[config.mk]
export PLATFORM = ihp-sg13g2
export DESIGN_NAME = combination_ctrl
export DESIGN_NICKNAME = d
export VERILOG_FILES = /design/src/rtl/combination_ctrl.sv
export SDC_FILE = /design/constraint.sdc
export NUM_CORES = 1
export LEC_CHECK = 0
export ABC_AREA = 1
export BUFFER_PORTS_ARGS = -buffer_cell sg13g2_buf_2
export CORE_AREA = 20 20 83 86
export CTS_CLUSTER_DIAMETER = 150
export CTS_CLUSTER_SIZE = 6
export DETAILED_ROUTE_END_ITERATION = 8
export DIE_AREA = 0 0 103 106
export PLACE_DENSITY = 0.52
export RECOVER_POWER = 100
export SYNTH_ARGS = -nofsm -noshare
export SYNTH_HDL_FRONTEND = slang
export SYNTH_SLANG_ARGS = --single-unit
[constraint.sdc]
create_clock -name clk -period 1.3 [get_ports clk]
set_clock_uncertainty 0.15 [all_clocks]
set_input_delay 0.065 -clock clk [delete_from_list [all_inputs] [get_ports clk]]
set_output_delay 0.065 -clock clk [all_outputs]
set_load 0.03 [all_outputs]
[src/rtl/combination_ctrl.sv]
// Sequencer for the GCN combination stage: walks each column pass, and every
// adjacency row within it, and drives the decode/read/accumulate/write strobes.
module combination_ctrl #(
   parameter int FEATURE_ROWS = 6,
   parameter int WEIGHT_COLS  = 3,
   parameter int LANES        = 1,
   parameter int ROW_W        = (FEATURE_ROWS > 1) ? $clog2(FEATURE_ROWS) : 1,
   parameter int COL_W        = (WEIGHT_COLS > 1) ? $clog2(WEIGHT_COLS) : 1
) (
   input  logic             clk,
   input  logic             reset,
   input  logic             start,
   input  logic             mem_ready,
   output logic             enable_decode,
   output logic             enable_read,
   output logic             enable_vector,
   output logic             enable_write,
   output logic [ROW_W-1:0] adj_addr,
   output logic [COL_W-1:0] col_base,
   output logic [LANES-1:0] lane_mask,
   output logic             busy,
   output logic             done,
   output logic [2:0]       state_dbg
);

   typedef enum logic [2:0] {
      S_IDLE,
      S_DECODE,
      S_READ_FM_WM,
      S_READ_ADJ,
      S_WRITE,
      S_NEXT_COL,
      S_DONE
   } state_t;

   localparam logic [ROW_W-1:0] LAST_ROW = ROW_W'(FEATURE_ROWS - 1);
   localparam logic [COL_W:0]   LANES_X  = (COL_W + 1)'(LANES);
   localparam logic [COL_W:0]   WCOLS_X  = (COL_W + 1)'(WEIGHT_COLS);

   state_t           state;
   state_t           state_nxt;
   logic [ROW_W-1:0] adj_q;
   logic [COL_W-1:0] col_q;
   logic             last_row;
   logic             last_pass;

   // Widened by one bit so col_base+LANES cannot wrap on the final pass.
   assign last_row  = (adj_q == LAST_ROW);
   assign last_pass = (({1'b0, col_q} + LANES_X) >= WCOLS_X);

   assign adj_addr  = adj_q;
   assign col_base  = col_q;
   assign state_dbg = state;

   always_ff @(posedge clk) begin
      if (reset) begin
         state <= S_IDLE;
         adj_q <= '0;
         col_q <= '0;
      end else begin
         state <= state_nxt;
         case (state)
            S_IDLE: begin
               adj_q <= '0;
               col_q <= '0;
            end
            S_WRITE: begin
               if (!last_row) adj_q <= adj_q + ROW_W'(1);
            end
            S_NEXT_COL: begin
               adj_q <= '0;
               col_q <= col_q + COL_W'(LANES);
            end
            S_DONE: begin
               if (!start) begin
                  adj_q <= '0;
                  col_q <= '0;
               end
            end
            default: ;
         endcase
      end
   end

   // mem_ready acts as the valid half of the read handshake: a read state
   // holds all outputs until mem_ready=1 is seen on a rising edge, and that
   // edge is the only one on which the read (and enable_vector) is consumed.
   always_comb begin
      state_nxt     = state;
      enable_decode = 1'b0;
      enable_read   = 1'b0;
      enable_vector = 1'b0;
      enable_write  = 1'b0;
      busy          = 1'b1;
      done          = 1'b0;
      case (state)
         S_IDLE: begin
            busy = 1'b0;
            if (start) state_nxt = S_DECODE;
         end
         S_DECODE: begin
            enable_decode = 1'b1;
            state_nxt     = S_READ_FM_WM;
         end
         S_READ_FM_WM: begin
            enable_read = 1'b1;
            if (mem_ready) state_nxt = S_READ_ADJ;
         end
         S_READ_ADJ: begin
            enable_read   = 1'b1;
            enable_vector = 1'b1;
            if (mem_ready) state_nxt = S_WRITE;
         end
         S_WRITE: begin
            enable_write = 1'b1;
            enable_read  = 1'b1;
            if (!last_row)     state_nxt = S_READ_ADJ;
            else if (last_pass) state_nxt = S_DONE;
            else               state_nxt = S_NEXT_COL;
         end
         S_NEXT_COL: begin
            state_nxt = S_READ_FM_WM;
         end
         S_DONE: begin
            busy = 1'b0;
            done = 1'b1;
            if (!start) state_nxt = S_IDLE;
         end
         default: begin
            busy      = 1'b0;
            state_nxt = S_IDLE;
         end
      endcase
   end

   always_comb begin
      lane_mask = '0;
      for (int i = 0; i < LANES; i++) begin
         if (busy && (({1'b0, col_q} + (COL_W + 1)'(i)) < WCOLS_X)) lane_mask[i] = 1'b1;
      end
   end

endmodule

==> results.sh, run 1 <==
export IMPL_synth_seq_cells=8
export IMPL_p_leak_nw=153.5
export IMPL_ys_seq_area_share_pct=37.57
export IMPL_tap_cells=0
export IMPL_vdd_drop_max_mv=4.796
export IMPL_cts_resized=0
export IMPL_track_usage_pct=3.025
export IMPL_clkSinkCount=8
export IMPL_drtAntennaViolNets=0
export IMPL_synth_compound_area_share_pct=5.565
export IMPL_synth_mux_area_share_pct=0
export IMPL_path_common_cell="nand2_1"
export IMPL_grt_pass1_vias=655
export IMPL_place_gp_congestion=0.4742
export IMPL_diodes=0
export IMPL_p_comb_share_pct=42.2
export IMPL_fillCellCount=282
export IMPL_syn_area_sq_um=1043
export IMPL_synth_comb_area_leader="simple AND/OR/NAND/NOR gates"
export IMPL_coreArea_sq_um=3774
export IMPL_min_period_ns=1.181
export IMPL_rsz0062_at_grt="no"
export IMPL_cp_data_arrival_time_ns=1.07
export IMPL_cts_clk_slew_worst_paths_ns=0.05
export IMPL_hold_depth=5
export IMPL_power_density_nw_per_um2=704.0
export IMPL_start_util_pct=27.64
export IMPL_switching_share_pct=37.64
export IMPL_cts_tree="built"
export IMPL_clk_latency_ns=0.15
export IMPL_core_rowCount=16
export IMPL_max_freq_mhz=846.6
export IMPL_wl_metal2_mm=1.134
export IMPL_cts_buffers_inserted=3
export IMPL_holdPathEnd="state_dbg[2]"
export IMPL_viasPerCell=5.058
export IMPL_r2r_end="adj_addr[1]"
export IMPL_clockBufferDepth=2
export IMPL_min_delay_start="start"
export IMPL_slew_headroom_pct=91.61
export IMPL_antenna_found_initial=0
export IMPL_yosysUniqueCellTypes=16
export IMPL_min_path_type="input pin to flip-flop"
export IMPL_p_int_mw=0.5726
export IMPL_worstPathRequired_ns=1.19
export IMPL_dpl_hpwl_mm=1.922
export IMPL_drv_fanout=0
export IMPL_drtIter0Drc=24
export IMPL_cts_htree_levels=1
export IMPL_crit_type="flip-flop to flip-flop"
export IMPL_final_setup_tns_ns=0
export IMPL_grt_first_pass_wirelength_mm=3.643
export IMPL_wl_metal4_microns=43
export IMPL_drive_gt1_share_pct=11.57
export IMPL_post_route_drc_count=0
export IMPL_area_growth_synth_to_final_pct=25.04
export IMPL_seq_power_share_pct=47.0
export IMPL_reg2reg_slack_ns=0.12
export IMPL_maxCapViolations=0
export IMPL_max_stage_delay_ns=0.29
export IMPL_finalNetCount=127
export IMPL_synth_xor_area_share_pct=1.391
export IMPL_p_sw_mw=0.3457
export IMPL_portBuffers=18
export IMPL_die_y_microns=106
export IMPL_cp_max_fo=7
export IMPL_ys_top_cells_by_area="dfrbpq_1, nand2_1, nand3_1"
export IMPL_io_pins=19
export IMPL_synth_top_area_share_pct=37.57
export IMPL_grt_overflow_total=0
export IMPL_status="finished, final reports clean"
export IMPL_wl_mm=2.224
export IMPL_worstRegToRegCells=8
export IMPL_die_width_microns=103
export IMPL_finalCritPeriodShare_pct=90.86
export IMPL_r2r_start="state_dbg[0]"
export IMPL_die_area_sq_um=10920
export IMPL_cp_cell_sequence="nor2_2 > nand2_1 > nor2_1 > nor2_1 > nand2_2 > nand2_1 > nand2_1 > nor2b_1"
export IMPL_synth_commonest_cells="nand2_1, nor2_1, nand3_1"
export IMPL_wl_per_cell_microns=18.38
export IMPL_yosys_warnings=1
export IMPL_yosys_area_top_type="dfrbpq_1"
export IMPL_cts_root_buffer="buf_2"
export IMPL_dr_total_vias=612
export IMPL_worst_pin_slew_ns=0.2104
export IMPL_grt_max_degree=9
export IMPL_postLayoutCoreUtil_pct=34.57
export IMPL_drtPass1Iterations=4
export IMPL_setup_viol=0
export IMPL_hold_viol_final=0
export IMPL_cp_end_kind="flip-flop"
export IMPL_avgSynthCellArea_sq_um=11.72
export IMPL_yosysMostFrequentCell="nand2_1"
export IMPL_synthSimpleGateAreaFrac_pct=46.43
export IMPL_cp_start_kind="flip-flop"
export IMPL_synth_top_flop_cell="dfrbpq_1"
export IMPL_critPathSlowestCell="dfrbpq_1"
export IMPL_maxSlewViolCount=0
export IMPL_clockPowerShare_pct=10.8
export IMPL_synth_cells=89
export IMPL_wl_metal3_mm=1.046
-- power by group through the flow --
stage,Combinational [mW],Sequential (mW),Clock (mW)
2_1_floorplan,0.239,0.472,0
3_3_place_gp,0.406,0.438,0
3_5_place_dp,0.404,0.438,0
4_1_cts,0.407,0.432,0.107
5_1_grt,0.430,0.438,0.115
6_report,0.387,0.432,0.0996
-- layout make-up --
cell class | instances | area [sq um] | share of cell area (%)
Clock buffer | 3 | 27.22 | 2.086
Sequential cell | 8 | 391.9 | 30.04
Tie cell | 8 | 58.06 | 4.451
Multi-Input combinational cell | 66 | 560.6 | 42.98
Timing Repair Buffer | 22 | 179.6 | 13.77
Inverter | 14 | 87.09 | 6.676
-- cell families (layout without fill, tap and decap cells) --
kind of cell / count (synthesis) / count (layout)
simple gates: 59 / 59
other cells: 1 / 8
buf+inv: 14 / 39
xor+xnor: 1 / 1
flops: 8 / 8
compound gates: 6 / 6
-- metrics by stage --
step | setup slack, ns | power (mW) | cell area (sq um) | hold WS, ns | std cells
after floorplan | 0.1156 | 0.7110 | 1101 | -0.03228 | 96
after global placement | 0.1278 | 0.8447 | 1286 | 0.07130 | 117
after detailed placement | 0.1572 | 0.8420 | 1286 | 0.07184 | 117
after CTS | 0.09849 | 0.9462 | 1330 | 0.04683 | 121
after global routing | 0.006907 | 0.9826 | 1305 | 0.07360 | 121
final | 0.1188 | 0.9185 | 1305 | 0.05041 | 121
-- state kept, by name, indices dropped and copies added, names as in the netlist --
name       flops
state_dbg      3
adj_addr       3
col_base       2
-- metal layers --
layer / part of all wire (%) / track usage [%] / up-vias
Metal4: 1.9 / 0 / 0
Metal3: 47 / 5.201 / 5
Metal2: 51 / 7.172 / 263
Metal5: 0 / 0 / -
Metal1: - / - / 344
-- what timing repair did --
item	4_1_cts	5_1_grt
setup buffers	0	0
hold buffers	1	0
hold endpoints to repair	3	0
endpoints found under the setup margin	0	0
-- cell usage in the layout, fill, tap and decap left out, drive strengths merged --
cell          n
nand4         1
tiehi         8
nand2b        3
nor3          4
dlygate4sd3   1
dfrbpq        8
a21oi         5
nor2         16
nor2b         3
xor2          1
buf          24
inv          14
nand3        13
nand2        19
a21o          1
-- worst max-delay path: cells and delay by family, from the launching register on --
kind,cells,cell delay [ns]
flops,1,0.29
simple gates,8,0.62
-- how the worst max path moves through the flow --
stage	startpoint	end	slack (ns)
after floorplan	state_dbg[1]	lane_mask	0.12
after global placement	state_dbg[0]	adj_addr[0]	0.13
after detailed placement	state_dbg[0]	adj_addr[2]	0.16
after CTS	state_dbg[0]	lane_mask	0.1
after global routing	state_dbg[0]	lane_mask	0.007
final	state_dbg[0]	adj_addr[1]	0.12
(Power assumes the default switching activity.)
==> inputs of run 2 (changes only) <==
--- a/config.mk
+++ b/config.mk
@@ -5,7 +5,6 @@
 export SDC_FILE = /design/constraint.sdc
 export NUM_CORES = 1
 export LEC_CHECK = 0
-export ABC_AREA = 1
 export BUFFER_PORTS_ARGS = -buffer_cell sg13g2_buf_2
 export CORE_AREA = 20 20 83 86
 export CTS_CLUSTER_DIAMETER = 150
==> constraint.sdc (replaced) <==
create_clock -name clk -period 1.2 [get_ports clk]
set_clock_uncertainty 0.15 [all_clocks]
set_input_delay 0.06 -clock clk [delete_from_list [all_inputs] [get_ports clk]]
set_output_delay 0.06 -clock clk [all_outputs]
set_load 0.03 [all_outputs]
==> results.sh, run 2 <==
export IMPL_vdd_drop_max_mv=3.516
export IMPL_worst_pin_slew_ns=0.1576
export IMPL_start_util_pct=28.17
export IMPL_p_total_mw=0.6276
export IMPL_coreArea_sq_um=3774
export IMPL_slew_headroom_pct=93.71
export IMPL_drive_gt1_share_pct=17.12
export IMPL_die_y_microns=106
export IMPL_cts_tree="built"
export IMPL_crit_type="flip-flop to output pin"
export IMPL_synth_top_area_share_pct=36.86
export IMPL_worstPathRequired_ns=0.99
export IMPL_grt_first_pass_wirelength_mm=4.118
export IMPL_grt_overflow_total=0
export IMPL_most_common_layout_cells="buf_1, buf_2, o21ai_1"
export IMPL_wl_per_cell_microns=21.37
export IMPL_max_freq_mhz=878.2
export IMPL_cts_clk_slew_worst_paths_ns=0.05
export IMPL_synth_cells=79
export IMPL_die_area_sq_um=10920
export IMPL_wl_metal2_mm=1.218
export IMPL_core_rowCount=16
export IMPL_drtPass1Iterations=4
export IMPL_syn_area_sq_um=1063
export IMPL_drtAntennaViolNets=0
export IMPL_synth_commonest_cells="o21ai_1, a21oi_1, dfrbpq_1, nor2_1, nand2_1"
export IMPL_wl_mm=2.372
export IMPL_cp_data_arrival_time_ns=0.93
export IMPL_portBuffers=18
export IMPL_cp_start_kind="flip-flop"
export IMPL_min_period_ns=1.139
export IMPL_drtIter0Drc=48
export IMPL_switching_share_pct=24.93
export IMPL_final_common_cell="buf_1"
export IMPL_clockPowerShare_pct=17.5
export IMPL_grt_max_degree=9
export IMPL_finalNetCount=117
export IMPL_maxSlewViolCount=0
export IMPL_fin_hold_ws_ns=0.01447
export IMPL_dpl_cell_count=106
export IMPL_viasPerCell=5.604
export IMPL_post_route_drc_count=0
export IMPL_min_delay_start="start"
export IMPL_area_growth_synth_to_final_pct=23.72
export IMPL_r2r_start="state_dbg[0]"
export IMPL_cts_htree_levels=1
export IMPL_ys_seq_area_share_pct=36.86
export IMPL_yosys_area_top_type="dfrbpq_1"
export IMPL_clkSinkCount=8
export IMPL_dpl_hpwl_mm=1.893
export IMPL_cts_buffers_inserted=3
export IMPL_drv_fanout=0
export IMPL_seq_power_share_pct=60.6
export IMPL_p_sw_mw=0.1564
export IMPL_p_comb_share_pct=21.9
export IMPL_cts_setup_buffers=0
export IMPL_place_gp_congestion=0.5102
export IMPL_finalCritPeriodShare_pct=94.89
export IMPL_io_pins=19
export IMPL_power_density_nw_per_um2=477.1
export IMPL_die_width_microns=103
export IMPL_crit_start="state_dbg[0]"
export IMPL_yosysUniqueCellTypes=22
export IMPL_clk_latency_ns=0.15
export IMPL_p_leak_nw=155.1
export IMPL_clockBufferDepth=2
export IMPL_hold_viol_final=0
export IMPL_antenna_found_initial=0
export IMPL_ys_top_cells_by_area="dfrbpq_1, o21ai_1, a21oi_1"
export IMPL_status="finished, final reports clean"
export IMPL_rsz0062_at_grt="no"
export IMPL_wl_metal3_mm=1.140
export IMPL_min_path_type="input pin to flip-flop"
export IMPL_maxCapViolations=0
export IMPL_tap_cells=0
export IMPL_synth_top_flop_cell="dfrbpq_1"
export IMPL_setup_viol=0
export IMPL_avgSynthCellArea_sq_um=13.46
export IMPL_fillCellCount=270
export IMPL_yosys_warnings=1
export IMPL_synth_seq_cells=8
export IMPL_track_usage_pct=3.458
export IMPL_grt_pass1_vias=676
export IMPL_cp_end_kind="output pin"
export IMPL_multi_input_area_sq_um=582.4
export IMPL_cp_max_fo=7
export IMPL_final_setup_tns_ns=0
export IMPL_postLayoutCoreUtil_pct=34.86
export IMPL_cts_root_buffer="buf_2"
export IMPL_p_int_mw=0.4710
export IMPL_yosysMostFrequentCell="o21ai_1"
export IMPL_ff_latch_area_sq_um=395.5
export IMPL_diodes=0
export IMPL_dr_total_vias=622
export IMPL_stdcell_count=111
export IMPL_wl_metal4_microns=13
-- run 2: cell types whose count changed after synthesis, sizes merged, moves of 3 or more --
cell | before | now
a21oi | 5 | 8
a221oi | 0 | 4
a22oi | 0 | 3
and2 | 0 | 3
buf | 0 | 4
inv | 14 | 5
nand2 | 19 | 7
nand3 | 13 | 3
nand3b | 0 | 3
nor2 | 16 | 9
o21ai | 0 | 9
-- run 2: metal layers --
layer | GRT usage [%] | up-vias | share of wire [%]
Metal5 | 0 | - | 0
Metal4 | 0 | 0 | 0.55
Metal1 | - | 337 | -
Metal2 | 8.736 | 281 | 51
Metal3 | 5.563 | 4 | 48
-- run 2: logic make-up (layout without fill, tap and decap cells) --
| family | count (synthesis) | in the layout | share of synthesized area, % |
|---|---|---|---|
| compound gates | 25 | 25 | 24.22 |
| other cells | 1 | 8 | 0.6827 |
| flops | 8 | 8 | 36.86 |
| simple gates | 36 | 36 | 29.70 |
| buf+inv | 9 | 34 | 8.533 |
-- run 2: final timing paths --
check	endpoint	slack, ns	depth (start not counted)
setup / recovery	enable_read	0.06	5
hold / removal	state_dbg[1]	0.01	3
setup reg to reg	state_dbg[2]	0.18	5
hold reg to reg	adj_addr[1]	0.21	2
-- run 2: repair_timing --
action                                 CTS  global route
setup endpoints to repair                1             3
cloned                                   0             0
endpoints found under the hold margin    8             0
resized for setup                        1             4
hold buffers                             2             0
-- run 2: power by group through the flow --
stage                     clock network (mW)  registers, mW  logic (mW)
final                                  0.110          0.381       0.138
after global routing                   0.127          0.381       0.155
after CTS                              0.117          0.378       0.140
after detailed placement                   0          0.384       0.136
after global placement                     0          0.384       0.135
after floorplan                            0          0.390      0.0881
-- run 2: area by class of cell --
cell class                 count  share of cell area [%]
multi-input combinational     61                   44.28
inverter                       5                   2.069
clock buffer                   3                   2.069
tie                            8                   4.414
timing repair buffer          26                   17.10
sequential                     8                   30.07
-- run 2: stage by stage --
stage	worst slack, ns	instance area [sq um]
6_report	0.06133	1315
5_1_grt	0.001755	1315
3_3_place_gp	0.1693	1259
2_1_floorplan	0.1042	1114
3_5_place_dp	0.1371	1259
4_1_cts	0.01846	1321
-- run 2: critical path, stage by stage, from the launching register on --
cell	delay [ns]
dfrbpq_2	0.21
buf_2	0.10
nor2_2	0.09
and2_2	0.17
a21o_1	0.09
buf_2	0.11
==> inputs of run 3 (changes only) <==
--- a/config.mk
+++ b/config.mk
@@ -5,6 +5,7 @@
 export SDC_FILE = /design/constraint.sdc
 export NUM_CORES = 1
 export LEC_CHECK = 0
+export ABC_AREA = 1
 export BUFFER_PORTS_ARGS = -buffer_cell sg13g2_buf_2
 export CORE_AREA = 20 20 83 86
 export CTS_CLUSTER_DIAMETER = 150
==> results.sh, run 3 (synthesized netlist as in run 1, its figures left out) <==
export IMPL_place_gp_congestion=0.4738
export IMPL_worstRegToRegCells=7
export IMPL_worstPathRequired_ns=0.99
export IMPL_r2r_start="state_dbg[0]"
export IMPL_finalCritPeriodShare_pct=92.58
export IMPL_slew_headroom_pct=93.30
export IMPL_p_comb_share_pct=42.5
export IMPL_die_y_microns=106
export IMPL_clkSinkCount=8
export IMPL_coreArea_sq_um=3774
export IMPL_antenna_found_initial=0
export IMPL_wl_per_cell_microns=19.44
export IMPL_p_leak_nw=154.4
export IMPL_clk_latency_ns=0.16
export IMPL_p_sw_mw=0.3913
export IMPL_crit_start="state_dbg[0]"
export IMPL_drive_gt1_share_pct=16.94
export IMPL_critPathSlowestCell="dfrbpq_2"
export IMPL_crit_buf_inv=1
export IMPL_cts_buffers_inserted=3
export IMPL_grt_max_degree=8
export IMPL_rsz0062_at_grt="no"
export IMPL_cp_end_kind="output pin"
export IMPL_cts_htree_levels=1
export IMPL_vdd_drop_max_mv=4.831
export IMPL_post_route_drc_count=0
export IMPL_drtIter0Drc=52
export IMPL_max_stage_delay_ns=0.24
export IMPL_multi_input_area_sq_um=567.9
export IMPL_cp_max_fo=7
export IMPL_max_freq_mhz=900.1
export IMPL_ff_latch_area_sq_um=397.4
export IMPL_grt_pass1_vias=619
export IMPL_cp_data_arrival_time_ns=0.90
export IMPL_most_common_layout_cells="nand2_1, buf_1, nand3_1, nor2_1, inv_1"
export IMPL_dpl_cell_count=118
export IMPL_min_period_ns=1.111
export IMPL_drtAntennaViolNets=0
export IMPL_finalNetCount=130
export IMPL_seq_power_share_pct=46.5
export IMPL_power_density_nw_per_um2=762.6
export IMPL_final_setup_tns_ns=0
export IMPL_tap_cells=0
export IMPL_area_growth_synth_to_final_pct=28.70
export IMPL_fillCellCount=264
export IMPL_diodes=0
export IMPL_crit_family="simple AND/OR/NAND/NOR gates"
export IMPL_portBuffers=18
export IMPL_clockPowerShare_pct=11.0
export IMPL_p_total_mw=1.024
export IMPL_fin_hold_ws_ns=0.05702
export IMPL_fin_ws_ns=0.08901
export IMPL_maxSlewViolCount=0
export IMPL_p_int_mw=0.6325
export IMPL_clockBufferDepth=2
export IMPL_viasPerCell=5.065
export IMPL_track_usage_pct=3.111
export IMPL_hold_depth=5
export IMPL_min_delay_start="start"
export IMPL_die_area_sq_um=10920
export IMPL_drtPass1Iterations=4
export IMPL_io_pins=19
export IMPL_dr_total_vias=628
export IMPL_grt_overflow_total=0
export IMPL_cp_depth=6
export IMPL_dp_slack_ns=0.06445
export IMPL_dpl_hpwl_mm=1.945
export IMPL_cts_root_buffer="buf_2"
export IMPL_final_common_cell="nand2_1"
export IMPL_status="finished, final reports clean"
export IMPL_maxCapViolations=0
export IMPL_cp_start_kind="flip-flop"
export IMPL_crit_type="flip-flop to output pin"
export IMPL_start_util_pct=27.64
export IMPL_grt_first_pass_wirelength_mm=3.657
export IMPL_die_width_microns=103
export IMPL_wl_mm=2.410
export IMPL_hold_viol_final=0
export IMPL_drv_fanout=0
export IMPL_stdcell_count=124
export IMPL_worst_pin_slew_ns=0.1680
export IMPL_min_path_type="input pin to flip-flop"
export IMPL_cts_clk_slew_worst_paths_ns=0.05
export IMPL_cts_tree="built"
export IMPL_switching_share_pct=38.22
export IMPL_core_rowCount=16
export IMPL_cp_cell_sequence="nor2_2 > nand2_2 > nand2b_1 > nor2_1 > a21oi_1 > buf_2"
export IMPL_setup_viol=0
-- run 3: area by class of cell --
cell class              count  area share, %
flip-flops and latches      8          29.59
repair buffers             25          15.27
tie cells                   8          4.324
clock buffers               3          2.027
inverters                  14          6.486
multi-input cells          66          42.30
-- run 3: worst register-to-register path, stage by stage, from the launching register on --
cell and delay [ns]:
dfrbpq_2 0.24, inv_4 0.05, nand3_1 0.13, nor2_1 0.12, nor2_2 0.09, nand2_1 0.07
nand2_1 0.06, nor2b_1 0.08
-- run 3: worst paths after layout --
path / end / slack [ns]
max: lane_mask / 0.09
min: state_dbg[2] / 0.06
max reg2reg: adj_addr[0] / 0.10
min reg2reg: col_base[1] / 0.22
-- run 3: timing repair --
action                                 CTS  global route
hold buffers                             1             0
resized for setup                        1             4
setup buffers                            0             2
endpoints found under the hold margin    3             0
pin swaps                                0             2
cloned                                   0             0
setup endpoints to repair                1             5
-- run 3: metal layers --
layer | vias up | global-route usage [%] | wire length, microns | share of wire [%]
Metal5 | - | 0 | 0 | 0
Metal4 | 0 | 0 | 68 | 2.8
Metal3 | 14 | 4.905 | 1063 | 44
Metal2 | 261 | 8.000 | 1278 | 53
Metal1 | 353 | - | - | -
-- run 3: power by group through the flow --
stage          clock network [mW]  registers (mW)  logic [mW]
2_1_floorplan                   0           0.511       0.259
3_3_place_gp                    0           0.477       0.440
3_5_place_dp                    0           0.477       0.436
4_1_cts                     0.118           0.473       0.442
5_1_grt                     0.128           0.480       0.476
6_report                    0.113           0.476       0.435
-- run 3: per-stage QoR --
step / util [%] / instance area, sq um
floorplan: - / 1101
global placement: 34.28 / 1294
detailed placement: 34.28 / 1294
CTS: 35.48 / 1339
global route: 35.58 / 1343
finish: 35.58 / 1343
